[src/rtl/dmem_arb_pkg.sv]
// Shared constants for the data-memory arbiter.
//   - FSM state encoding: which requester (if any) was granted last cycle
//   - Requester IDs, also used as bit positions in the req/gnt vectors
//   - Hold-counter width and its saturating increment helper
package dmem_arb_pkg;

  localparam logic [1:0] ST_IDLE    = 2'd0;
  localparam logic [1:0] ST_OWN_CPU = 2'd1;
  localparam logic [1:0] ST_OWN_DMA = 2'd2;

  localparam logic ID_CPU = 1'b0;
  localparam logic ID_DMA = 1'b1;

  // Wide enough for the largest legal hold limit (15).
  localparam int unsigned HOLD_W = 4;

  function automatic logic [HOLD_W-1:0] hold_inc(input logic [HOLD_W-1:0] cnt,
                                                 input logic [HOLD_W-1:0] lim);
    return (cnt < lim) ? cnt + HOLD_W'(1) : cnt;
  endfunction

endpackage

[src/rtl/rr_hold_arbiter.sv]
// Two-requester arbiter with bounded ownership.
// A lone requester is always granted. On a tie the current owner keeps the
// grant until it has held it MAX_HOLD consecutive cycles, then it passes to
// the other side; from idle a tie goes to whoever was not served last.
// Ports:
//   clk   - clock, all state on rising edge
//   reset - synchronous active-low reset; forces gnt to 0 while low
//   req   - request vector, bit ID_CPU / ID_DMA
//   gnt   - one-hot-or-zero grant vector, combinational from req and state
module rr_hold_arbiter
  import dmem_arb_pkg::*;
#(
  parameter int unsigned MAX_HOLD = 4
) (
  input  logic       clk,
  input  logic       reset,
  input  logic [1:0] req,
  output logic [1:0] gnt
);

  localparam logic [HOLD_W-1:0] HOLD_MAX = HOLD_W'(MAX_HOLD);

  logic [1:0]        state_q, state_d;
  logic              last_q, last_d;
  logic [HOLD_W-1:0] hold_q, hold_d;
  logic              winner;

  // Tie-break choice; only consulted when both requesters are active.
  always_comb begin
    winner = ~last_q;
    case (state_q)
      ST_OWN_CPU: winner = (hold_q < HOLD_MAX) ? ID_CPU : ID_DMA;
      ST_OWN_DMA: winner = (hold_q < HOLD_MAX) ? ID_DMA : ID_CPU;
      default:    winner = ~last_q;
    endcase
  end

  always_comb begin
    gnt = 2'b00;
    if (reset) begin
      if (req == 2'b11) begin
        gnt[winner] = 1'b1;
      end else begin
        gnt = req;
      end
    end
  end

  always_comb begin
    state_d = ST_IDLE;
    last_d  = last_q;
    hold_d  = '0;
    if (gnt[ID_CPU]) begin
      state_d = ST_OWN_CPU;
      last_d  = ID_CPU;
      hold_d  = (state_q == ST_OWN_CPU) ? hold_inc(hold_q, HOLD_MAX) : HOLD_W'(1);
    end else if (gnt[ID_DMA]) begin
      state_d = ST_OWN_DMA;
      last_d  = ID_DMA;
      hold_d  = (state_q == ST_OWN_DMA) ? hold_inc(hold_q, HOLD_MAX) : HOLD_W'(1);
    end
  end

  always_ff @(posedge clk) begin
    if (!reset) begin
      state_q <= ST_IDLE;
      last_q  <= ID_DMA;
      hold_q  <= '0;
    end else begin
      state_q <= state_d;
      last_q  <= last_d;
      hold_q  <= hold_d;
    end
  end

endmodule

[src/rtl/dmem_arbiter.sv]
// Shares one single-port data memory between a CPU and a DMA requester.
// Grants come from rr_hold_arbiter; this level muxes the granted request onto
// the memory port and returns read data one cycle after the grant.
// Ports:
//   clk, reset                        - clock, synchronous active-low reset
//   cpu_req/we/addr/wdata             - CPU request (we=1 write)
//   cpu_gnt, cpu_rvalid, cpu_rdata    - CPU grant and read response
//   dma_*                             - same set for the DMA requester
//   mem_rd, mem_wr, mem_addr, mem_wdata - memory command, zero when idle
//   mem_rdata                         - combinational read data of mem_addr
module dmem_arbiter
  import dmem_arb_pkg::*;
#(
  parameter int unsigned AW       = 32,
  parameter int unsigned DW       = 32,
  parameter int unsigned MAX_HOLD = 4
) (
  input  logic          clk,
  input  logic          reset,
  input  logic          cpu_req,
  input  logic          cpu_we,
  input  logic [AW-1:0] cpu_addr,
  input  logic [DW-1:0] cpu_wdata,
  output logic          cpu_gnt,
  output logic          cpu_rvalid,
  output logic [DW-1:0] cpu_rdata,
  input  logic          dma_req,
  input  logic          dma_we,
  input  logic [AW-1:0] dma_addr,
  input  logic [DW-1:0] dma_wdata,
  output logic          dma_gnt,
  output logic          dma_rvalid,
  output logic [DW-1:0] dma_rdata,
  output logic          mem_rd,
  output logic          mem_wr,
  output logic [AW-1:0] mem_addr,
  output logic [DW-1:0] mem_wdata,
  input  logic [DW-1:0] mem_rdata
);

  logic [1:0]    req;
  logic [1:0]    gnt;
  logic          cpu_rd_gnt, dma_rd_gnt;
  logic          cpu_rvalid_q, dma_rvalid_q;
  logic [DW-1:0] cpu_rdata_q, dma_rdata_q;

  assign req[ID_CPU] = cpu_req;
  assign req[ID_DMA] = dma_req;

  rr_hold_arbiter #(
    .MAX_HOLD(MAX_HOLD)
  ) u_arb (
    .clk  (clk),
    .reset(reset),
    .req  (req),
    .gnt  (gnt)
  );

  assign cpu_gnt    = gnt[ID_CPU];
  assign dma_gnt    = gnt[ID_DMA];
  assign cpu_rd_gnt = cpu_gnt & ~cpu_we;
  assign dma_rd_gnt = dma_gnt & ~dma_we;

  always_comb begin
    mem_rd    = 1'b0;
    mem_wr    = 1'b0;
    mem_addr  = '0;
    mem_wdata = '0;
    if (cpu_gnt) begin
      mem_rd    = ~cpu_we;
      mem_wr    = cpu_we;
      mem_addr  = cpu_addr;
      mem_wdata = cpu_wdata;
    end else if (dma_gnt) begin
      mem_rd    = ~dma_we;
      mem_wr    = dma_we;
      mem_addr  = dma_addr;
      mem_wdata = dma_wdata;
    end
  end

  // Read data is captured at the grant edge and held until the next read.
  always_ff @(posedge clk) begin
    if (!reset) begin
      cpu_rvalid_q <= 1'b0;
      dma_rvalid_q <= 1'b0;
      cpu_rdata_q  <= '0;
      dma_rdata_q  <= '0;
    end else begin
      cpu_rvalid_q <= cpu_rd_gnt;
      dma_rvalid_q <= dma_rd_gnt;
      if (cpu_rd_gnt) cpu_rdata_q <= mem_rdata;
      if (dma_rd_gnt) dma_rdata_q <= mem_rdata;
    end
  end

  assign cpu_rvalid = cpu_rvalid_q;
  assign dma_rvalid = dma_rvalid_q;
  assign cpu_rdata  = cpu_rdata_q;
  assign dma_rdata  = dma_rdata_q;

endmodule
[config.mk]
export PLATFORM = ihp-sg13g2
export DESIGN_NAME = dmem_arbiter
export DESIGN_NICKNAME = d
export VERILOG_FILES = /design/src/rtl/dmem_arb_pkg.sv /design/src/rtl/rr_hold_arbiter.sv /design/src/rtl/dmem_arbiter.sv
export SDC_FILE = /design/constraint.sdc
export NUM_CORES = 1
export LEC_CHECK = 0
export BUFFER_PORTS_ARGS = -buffer_cell sg13g2_buf_2
export CAP_MARGIN = 20
export CELL_PAD_IN_SITES_DETAIL_PLACEMENT = 0
export CELL_PAD_IN_SITES_GLOBAL_PLACEMENT = 2
export CORE_AREA = 22 22 202 205
export DETAILED_ROUTE_END_ITERATION = 16
export DIE_AREA = 0 0 224 227
export PLACE_DENSITY_LB_ADDON = 0.1
export SLEW_MARGIN = 15
export SYNTH_ARGS = -nofsm -noshare
export SYNTH_HDL_FRONTEND = slang
export SYNTH_SLANG_ARGS = --single-unit
[constraint.sdc]
create_clock -name clk -period 1.3 [get_ports clk]
set_clock_uncertainty 0.1 [all_clocks]
set_input_delay 0.13 -clock clk [delete_from_list [all_inputs] [get_ports clk]]
set_output_delay 0.13 -clock clk [all_outputs]
set_load 0.05 [all_outputs]
==> reports/results.txt, run 1 <==
Outcome -> finished, violations left
Failing checks -> fanout limit, setup timing
Min-delay worst type -> in -> reg
Reg clk slew, reported paths -> 0.03 ns
CP Capture Type -> output pin
IO Count -> 300
CTS Root Buffer Type -> buf_8
Final HPWL DP -> 21600 um
Vias in the first global route -> 4833
Setup TNS -> -42.48 ns
Crit path required time -> 1.07 ns
Initial drt markers -> 157
Power Density -> 527 mW/mm2
Via count of the routed design -> 4493
Metal3 Wirelength -> 11100 um
CTS tree -> built
Total routed wirelength -> 27000 um
Syn Inst Count -> 414
Worst skew pair latency -> 0.31 ns
Chip width -> 224 um
Row count -> 48
Fmax -> 0.562 GHz
Worst slew pin tran -> 0.178 ns
Area growth syn-to-layout -> 103%
Metal2 Routed Length -> 15400 um
Leakage -> 1280 nW
Fin nets -> 1101
FILL cells -> 1935
PortBufs -> 299
Final WS setup -> -0.479 ns
Gp weighted congestion -> 0.630
Total Power -> 7.87 mW
Max VDD drop -> 8130 uV
Simple-gate share of the synthesized area -> 0.107
First-pass GRT wire length -> 38500 um
Clock Tree Buf Depth -> 2
Fin. Hold Viols -> 0
Area contributors post-synth -> dfrbpq_1 49%, mux2_1 16%, a22oi_1 9.6%, and2_1 8.4%, inv_1 5.0%
Final period util -> 1.37
Slew Viols, Final -> 0
Pin count of the biggest net entering global routing -> 17
Die area -> 0.0508 mm2
Commonest non-fill, non-tap cell in the layout -> buf_2
# DRC -> 0
Max-fanout violation count -> 1
Worst hold slack -> 0.0554 ns
Iteration count of the initial detailed-routing pass -> 4
Antenna cells -> 0
Register bit count reported by yosys -> 73
Final setup viols -> 135
H-tree depth -> 4
CP Class -> reg -> out
CTS sink cnt -> 73
Critical path launch point type -> flop
Unrepaired setup endpoints after global routing -> yes
Tap cells -> 0
Gr usage total -> 0.0699
Layout cell share with drive strength beyond 1 -> 0.454
Combinational family with the most area after synthesis -> multiplexers
Dominant cell type by area after synthesis -> dfrbpq_1
Critical path arrival -> 1.55 ns
Total of max-cap violations -> 0
Crit Path Max Fanout -> 7
Worst slack at placement -> -0.528 ns
CORE AREA -> 0.0326 mm2
Post-Syn Area -> 0.00735 mm2
Via density -> 4.74
Initial antenna violation count -> 0
Most frequent cells in the layout -> 247 x buf_2, 84 x buf_8, 74 x buf_1
Tmin final -> 1.78 ns
Cell area after layout -> 0.0149 mm2
Metal4 WL -> 496 um
Remaining antenna violation count -> 0
Post-synth top area share -> 0.487
WL/cell -> 28.5 um
Total gr overflow -> 0
Sequential share of the synthesized area -> 0.487
Die height -> 227 um
Relative slew slack -> 0.929
Mux cell area share after synthesis -> 0.163
Compound-Gate Fraction of Synth Area -> 0.115
Placed cell area -> 0.0111 mm2
Yosys Warn Count -> 1
Synth cell types -> 24
Num CTS Buffers -> 17
Synth Area per Inst -> 17.7 um2
Starting Density -> 0.226
XOR/XNOR Fraction of Synth Area -> 0.00593
metal layers:
layer	up-vias	track usage	share of wire
Metal1	2426	-	-
Metal2	2024	0.183	0.57
Metal3	43	0.105	0.41
Metal4	0	0.00157	0.018
Metal5	-	0	0
worst paths after layout:
path / depth (start not counted) / start / slack (ns) / to
worst max-delay path: 12 / u_arb.state_q[0] / -0.48 / mem_addr[14]
worst min-delay path: 4 / dma_req / 0.06 / u_arb.last_q
worst max register to register: 14 / u_arb.state_q[0] / -0.32 / cpu_rdata[14]
worst min register to register: 2 / u_arb.last_q / 0.24 / u_arb.last_q
report_power, final:
| part | switching, mW | internal (mW) |
|---|---|---|
| Combinational | 0.898 | 0.978 |
| Clock | 0.839 | 1.93 |
| Sequential | 0.0389 | 3.19 |
cell type report:
cell class / count / area [um2] / share of cell area
Sequential cell: 73 / 3580 / 0.240
Timing Repair Buffer: 465 / 6600 / 0.443
Multi-Input combinational cell: 237 / 2930 / 0.197
Clock buffer: 25 / 807 / 0.0541
Clock inverter: 7 / 38.1 / 0.00255
Inverter: 68 / 425 / 0.0285
Tie cell: 73 / 530 / 0.0355
what timing repair did:
| action | CTS | global route |
|---|---|---|
| gates resized for setup | 172 | 59 |
| gates cloned | 0 | 0 |
| hold buffers | 33 | 0 |
| setup buffers | 58 | 34 |
| pin swaps | 46 | 39 |
| endpoints found under the setup margin | 126 | 139 |
| hold endpoints to repair | 58 | 0 |
Yosys cell counts:
library cell,n
dfrbpq_1,73
and2_1,68
inv_1,68
mux2_1,66
a22oi_1,65
buf_1,12
buf_2,11
a21oi_1,8
buf_8,7
nor2_1,6
o21ai_1,6
nand2_1,4
buf_16,3
nor2b_1,3
buf_4,2
nor4_1,2
or2_1,2
xor2_1,2
a21oi_2,1
nand2b_1,1
nor2b_2,1
nor3_1,1
tiehi,1
xnor2_1,1
state kept, by name (all words and copies together) (netlist names):
signal and count:
dma_rvalid 1, cpu_rvalid 1, u_arb.hold_q 4, u_arb.last_q 1
u_arb.state_q 2, cpu_rdata 32, dma_rdata 32
worst max-delay path: stages, from the launching register on:
cell,delay [ns]
dfrbpq_2,0.20
buf_1,0.09
nor2b_2,0.13
mux2_1,0.14
a21oi_2,0.08
buf_8,0.09
buf_16,0.07
buf_16,0.07
buf_16,0.07
buf_1,0.07
a22oi_1,0.10
inv_2,0.05
buf_8,0.09
through the flow:
stage / util / std cells
floorplan: - / 486
global placement: 0.340 / 818
detailed placement: 0.340 / 820
CTS: 0.437 / 941
global route: 0.458 / 948
finish: 0.458 / 948
cell families after synthesis:
family,after synthesis
AOI/OAI and AO/OA,80
other,1
muxes,66
buffers and inverters,103
DFF,73
xor gates and xnor gates,3
and+or+nand+nor,88
No activity file was read; power rests on OpenSTA's default activity.
==> run 2, diff against run 1 <==
Settings changed: CORE_AREA 22 22 202 205 to 18 18 198 201, DIE_AREA 0 0 224 227 to 0 0 216 219.
==> run 2 against run 1 <==
Net effect:
- the run still ends with fanout limit, setup timing unresolved
- cell count fell by 3.2%
- register-to-register slack better by 0.17 ns
- via count decreased by 5.2%
- sequential cell count unchanged
- first-iteration DRC count decreased by 3.8%
- largest cell class unchanged
- largest power group unchanged
==> reports/results.txt, run 2 (synthesis gave the netlist of run 1 again) <==
Outcome -> finished, violations left
Failing checks -> fanout limit, setup timing
Tap cells -> 0
Max VDD drop -> 17300 uV
IO Count -> 300
Starting Density -> 0.226
Chip width -> 216 um
Power Density -> 537 mW/mm2
Metal2 Routed Length -> 13900 um
Leakage -> 1290 nW
Clock Tree Buf Depth -> 2
# DRC -> 0
Utilization after layout -> 0.442
Via density -> 4.64
Fin nets -> 1071
Fin. Hold Viols -> 0
Initial drt markers -> 151
CTS Root Buffer Type -> buf_8
Final HPWL DP -> 20800 um
Slowest cell on crit path -> dfrbpq_2
Register area -> 0.00358 mm2
Worst slew pin tran -> 0.174 ns
Gp weighted congestion -> 0.610
Reg clk slew, reported paths -> 0.03 ns
Crit path largest cell delay -> 0.20 ns
Slew Viols, Final -> 0
Unrepaired setup endpoints after global routing -> yes
Num CTS Buffers -> 17
Final WS setup -> -0.343 ns
Most frequent cells in the layout -> 242 x buf_2, 86 x buf_8, 73 x tiehi
Tmin final -> 1.64 ns
Fmax -> 0.609 GHz
Relative slew slack -> 0.930
Total of max-cap violations -> 0
Worst skew pair latency -> 0.30 ns
First-pass GRT wire length -> 36000 um
CP Class -> reg -> out
Die area -> 0.0473 mm2
CTS sink cnt -> 73
Gr usage total -> 0.0687
Placed cell area -> 0.0112 mm2
CTS tree -> built
Min-delay worst type -> in -> reg
Reg2Reg Depth -> 16
WP buf/inv -> 6
Commonest non-fill, non-tap cell in the layout -> buf_2
Total Power -> 7.74 mW
H-tree depth -> 4
PortBufs -> 299
Hold depth -> 3
CORE AREA -> 0.0326 mm2
Worst path cell trace -> xor2_1 > buf_2 > o21ai_1 > a21oi_2 > buf_8 > buf_16 > buf_16 > a22oi_1 > inv_2 > buf_8
Final setup viols -> 118
Area growth syn-to-layout -> 96.0%
Crit path required time -> 1.07 ns
Row count -> 48
Antenna cells -> 0
Iteration count of the initial detailed-routing pass -> 4
Multi-input logic area -> 0.00290 mm2
Critical path's top delay family -> buffers and inverters
Layout cell share with drive strength beyond 1 -> 0.452
Critical path launch point type -> flop
Die height -> 219 um
Vias in the first global route -> 4588
CP Capture Type -> output pin
Cell area after layout -> 0.0144 mm2
Critical path arrival -> 1.41 ns
Remaining antenna violation count -> 0
Metal4 WL -> 278 um
Total gr overflow -> 0
Metal3 Wirelength -> 10400 um
WL/cell -> 26.8 um
Max-fanout violation count -> 1
Via count of the routed design -> 4258
Final period util -> 1.26
Total routed wirelength -> 24600 um
Worst path depth -> 10
Crit Path Max Fanout -> 8
Initial antenna violation count -> 0
Worst hold slack -> 0.0742 ns
FILL cells -> 1971
Pin count of the biggest net entering global routing -> 17
==> run 2: metal layers <==
metal | part of all wire | vias to the layer above | GRT usage
Metal1 | - | 2365 | -
Metal2 | 0.57 | 1856 | 0.177
Metal3 | 0.42 | 37 | 0.106
Metal4 | 0.011 | 0 | 0
Metal5 | 0 | - | 0
==> run 2: tightest hold or removal path: stages <==
cell	delay, ns
buf_2	0.07
buf_1	0.14
a21oi_1	0.08
==> run 2: path summary, 6_finish.rpt <==
check | from | end | slack (ns)
worst min register to register | u_arb.hold_q[3] | u_arb.hold_q[3] | 0.20
worst max register to register | u_arb.hold_q[3] | u_arb.hold_q[1] | -0.15
worst max-delay path | u_arb.state_q[1] | mem_addr[13] | -0.34
worst min-delay path | dma_req | u_arb.state_q[0] | 0.07
==> run 2: cell type report <==
type,instances,share of cell area
clock inverter,7,0.00265
sequential,73,0.249
tie,73,0.0368
clock buffer,25,0.0561
inverter,68,0.0295
multi-input combinational,237,0.202
timing repair buffer,435,0.424
==> run 2: timing repair <==
action / 4_1_cts / 5_1_grt
endpoints found under the hold margin: 59 / 0
resized for setup: 153 / 37
pin swaps: 36 / 29
setup endpoints to repair: 130 / 132
hold buffers: 34 / 0
setup buffers: 26 / 14
==> run 2: metrics by stage <==
stage          setup WS [ns]  instances  setup TNS, ns
2_1_floorplan        0.00565        486              0
3_3_place_gp          -0.210        820         -10.05
3_5_place_dp          -0.208        820         -10.96
4_1_cts               -0.351        911         -27.05
5_1_grt               -0.442        918         -36.56
6_report              -0.343        918         -24.08
==> run 2: power by group <==
part / switching, mW / total (mW) / internal [mW]
registers: 0.0392 / 3.22 / 3.19
logic: 0.867 / 1.79 / 0.919
clock network: 0.801 / 2.73 / 1.93
==> run 3, diff against run 2 <==
Settings changed: CORE_AREA 18 18 198 201 to 18 18 204 207, DIE_AREA 0 0 216 219 to 0 0 222 225, SYNTH_HIERARCHICAL set to 1.
==> run 3 against run 2 <==
Net effect:
- the flow still finishes with violations (fanout limit, setup timing)
- synthesized area increased by 11%
- sequential share of layout area decreased by 0.89 points
- register-to-register slack got worse by 0.29 ns
- power decreased by 4.2%
- first-iteration DRC count increased by 2.0%
- combinational power decreased by 15%
- critical endpoint is now mem_addr[27]
- largest cell class unchanged
==> reports/results.txt, run 3 <==
Outcome -> finished, violations left
Failing checks -> fanout limit, setup timing
Area contributors post-synth -> dfrbpq_1 44%, mux2_1 14%, nand2_1 12%, and2_1 11%, o21ai_1 7.5%
Crit path largest cell delay -> 0.21 ns
Clk pwr share -> 0.369
FILL cells -> 2157
Fmax -> 0.545 GHz
Final WS setup -> -0.534 ns
Slowest cell on crit path -> mux2_2
Row count -> 49
Multi-input logic area -> 0.00415 mm2
Post-synth top area share -> 0.439
CTS Root Buffer Type -> buf_8
Count leader, synth -> nand2_1
Max-fanout violation count -> 1
Initial drt markers -> 154
Reg clk slew, reported paths -> 0.03 ns
Slew Viols, Final -> 0
Power Density -> 497 mW/mm2
PortBufs -> 299
Min-delay worst type -> in -> reg
Total of max-cap violations -> 0
Initial antenna violation count -> 0
Cell area after layout -> 0.0149 mm2
Synth Flop Type -> dfrbpq_1
Final setup viols -> 135
Metal2 Routed Length -> 12700 um
Total gr overflow -> 0
Clock Tree Buf Depth -> 2
Pin count of the biggest net entering global routing -> 17
Starting Density -> 0.237
First-pass GRT wire length -> 40000 um
Antenna cells -> 0
Sequential share of the synthesized area -> 0.439
CORE AREA -> 0.0344 mm2
Pint -> 5.80 mW
Net Sw Power -> 1.62 mW
Final period util -> 1.41
Chip width -> 222 um
Register bit count reported by yosys -> 73
Most frequent cells in the layout -> 246 x buf_2, 98 x and2_1, 96 x nand2_1
Via count of the routed design -> 4807
Seq pwr share -> 0.425
Metal4 WL -> 212 um
Crit path required time -> 1.07 ns
Fin nets -> 1186
Gr usage total -> 0.0726
Leakage -> 1350 nW
Worst path cell trace -> nor2_2 > mux2_2 > a21oi_2 > buf_1 > nor2b_2 > buf_8 > buf_16 > nand2_2 > o21ai_1 > buf_4
Tmin final -> 1.83 ns
Syn Inst Count -> 516
Vias in the first global route -> 5473
Die height -> 225 um
CTS sink cnt -> 73
Synth cell types -> 26
Worst skew pair latency -> 0.30 ns
Unrepaired setup endpoints after global routing -> yes
Register area -> 0.00358 mm2
Combinational Power Share -> 0.205
CP Class -> reg -> out
H-tree depth -> 4
Synth Area per Inst -> 15.8 um2
Critical path launch point type -> flop
Num CTS Buffers -> 17
Dominant cell type by area after synthesis -> dfrbpq_1
Commonest cells post-synth -> 131 x nand2_1, 98 x and2_1, 73 x dfrbpq_1, 67 x o21ai_1, 64 x mux2_1
Critical path arrival -> 1.60 ns
Metal3 Wirelength -> 14800 um
Area growth syn-to-layout -> 83.3%
Crit Path Max Fanout -> 8
WL/cell -> 26.9 um
CP Capture Type -> output pin
Final HPWL DP -> 23000 um
Relative slew slack -> 0.913
Yosys Warn Count -> 4
Via density -> 4.65
Tap cells -> 0
Iteration count of the initial detailed-routing pass -> 4
CTS tree -> built
Layout cell share with drive strength beyond 1 -> 0.420
Total routed wirelength -> 27700 um
IO Count -> 300
Net Sw Frac -> 0.219
Max VDD drop -> 5730 uV
Worst slew pin tran -> 0.218 ns
# DRC -> 0
Utilization after layout -> 0.434
Die area -> 0.0500 mm2
Commonest non-fill, non-tap cell in the layout -> buf_2
Placed cell area -> 0.0121 mm2
Remaining antenna violation count -> 0
Post-Syn Area -> 0.00815 mm2
Gp weighted congestion -> 0.648
Fin. Hold Viols -> 0
[run 3: cell types whose count changed after synthesis, sizes merged, moves of 5 or more]
cell   delta
nor3      +8
nand2   +127
buf       +6
and2     +30
inv      -63
o21ai    +61
a21oi     -5
a22oi    -65
[run 3: what timing repair did]
action | in CTS | in global routing
endpoints found under the setup margin | 133 | 135
endpoints found under the hold margin | 35 | 6
setup buffers | 28 | 4
pin swaps | 25 | 56
hold buffers | 22 | 4
resized for setup | 129 | 63
[run 3: cell type report]
type / count / share of cell area
Multi-Input combinational cell: 395 / 0.278
Timing Repair Buffer: 455 / 0.388
Tie cell: 73 / 0.0355
Clock buffer: 25 / 0.0541
Inverter: 5 / 0.00182
Sequential cell: 73 / 0.240
Clock inverter: 7 / 0.00255
[run 3: power groups by stage]
stage	clock (mW)	combinational, mW	sequential [mW]
floorplan	0	0.639	3.27
global placement	0	1.22	3.18
detailed placement	0	1.23	3.18
CTS	2.80	1.43	3.16
global route	2.90	1.61	3.16
finish	2.74	1.52	3.16
[run 3: final timing paths]
| check | from | to | slack, ns | depth (start not counted) |
|---|---|---|---|---|
| worst max-delay path | u_arb/hold_q[3] | mem_addr[27] | -0.53 | 10 |
| worst min-delay path | mem_rdata[31] | dma_rdata[31] | 0.01 | 3 |
| worst max register to register | u_arb/hold_q[3] | u_arb/state_q[1] | -0.44 | 18 |
| worst min register to register | u_arb/hold_q[1] | u_arb/hold_q[1] | 0.24 | 2 |
[run 3: routing by layer]
| layer | vias to the layer above | share of wire | track usage |
|---|---|---|---|
| Metal1 | 2696 | - | - |
| Metal2 | 2087 | 0.46 | 0.150 |
| Metal3 | 24 | 0.53 | 0.140 |
| Metal4 | 0 | 0.0076 | 0 |
| Metal5 | - | 0 | 0 |
[run 3: critical path: cells and delay by family, from the launching register on]
kind / cells / cell delay [ns]
DFF: 1 / 0.18
AOI/OAI and AO/OA: 2 / 0.20
and+or+nand+nor: 3 / 0.25
muxes: 1 / 0.21
buffers and inverters: 4 / 0.46
[run 3: per-stage QoR]
step	std cells	setup slack [ns]	setup TNS, ns	total power [mW]	hold slack, ns
2_1_floorplan	587	-0.513	-48.80	3.91	0.103
3_3_place_gp	945	-0.201	-19.13	4.40	0.231
3_5_place_dp	947	-0.314	-22.81	4.41	0.236
4_1_cts	1028	-0.507	-50.15	7.39	0.00153
5_1_grt	1033	-0.656	-66.60	7.68	0.00187
6_report	1033	-0.534	-51.58	7.42	0.0141
[run 3: logic make-up after synthesis]
kind of cell | count (synthesis) | share of synthesized area
buf+inv | 46 | 0.0692
mux | 65 | 0.145
xor+xnor | 3 | 0.00534
other cells | 2 | 0.00178
compound gates | 74 | 0.0842
flops | 73 | 0.439
simple gates | 253 | 0.256
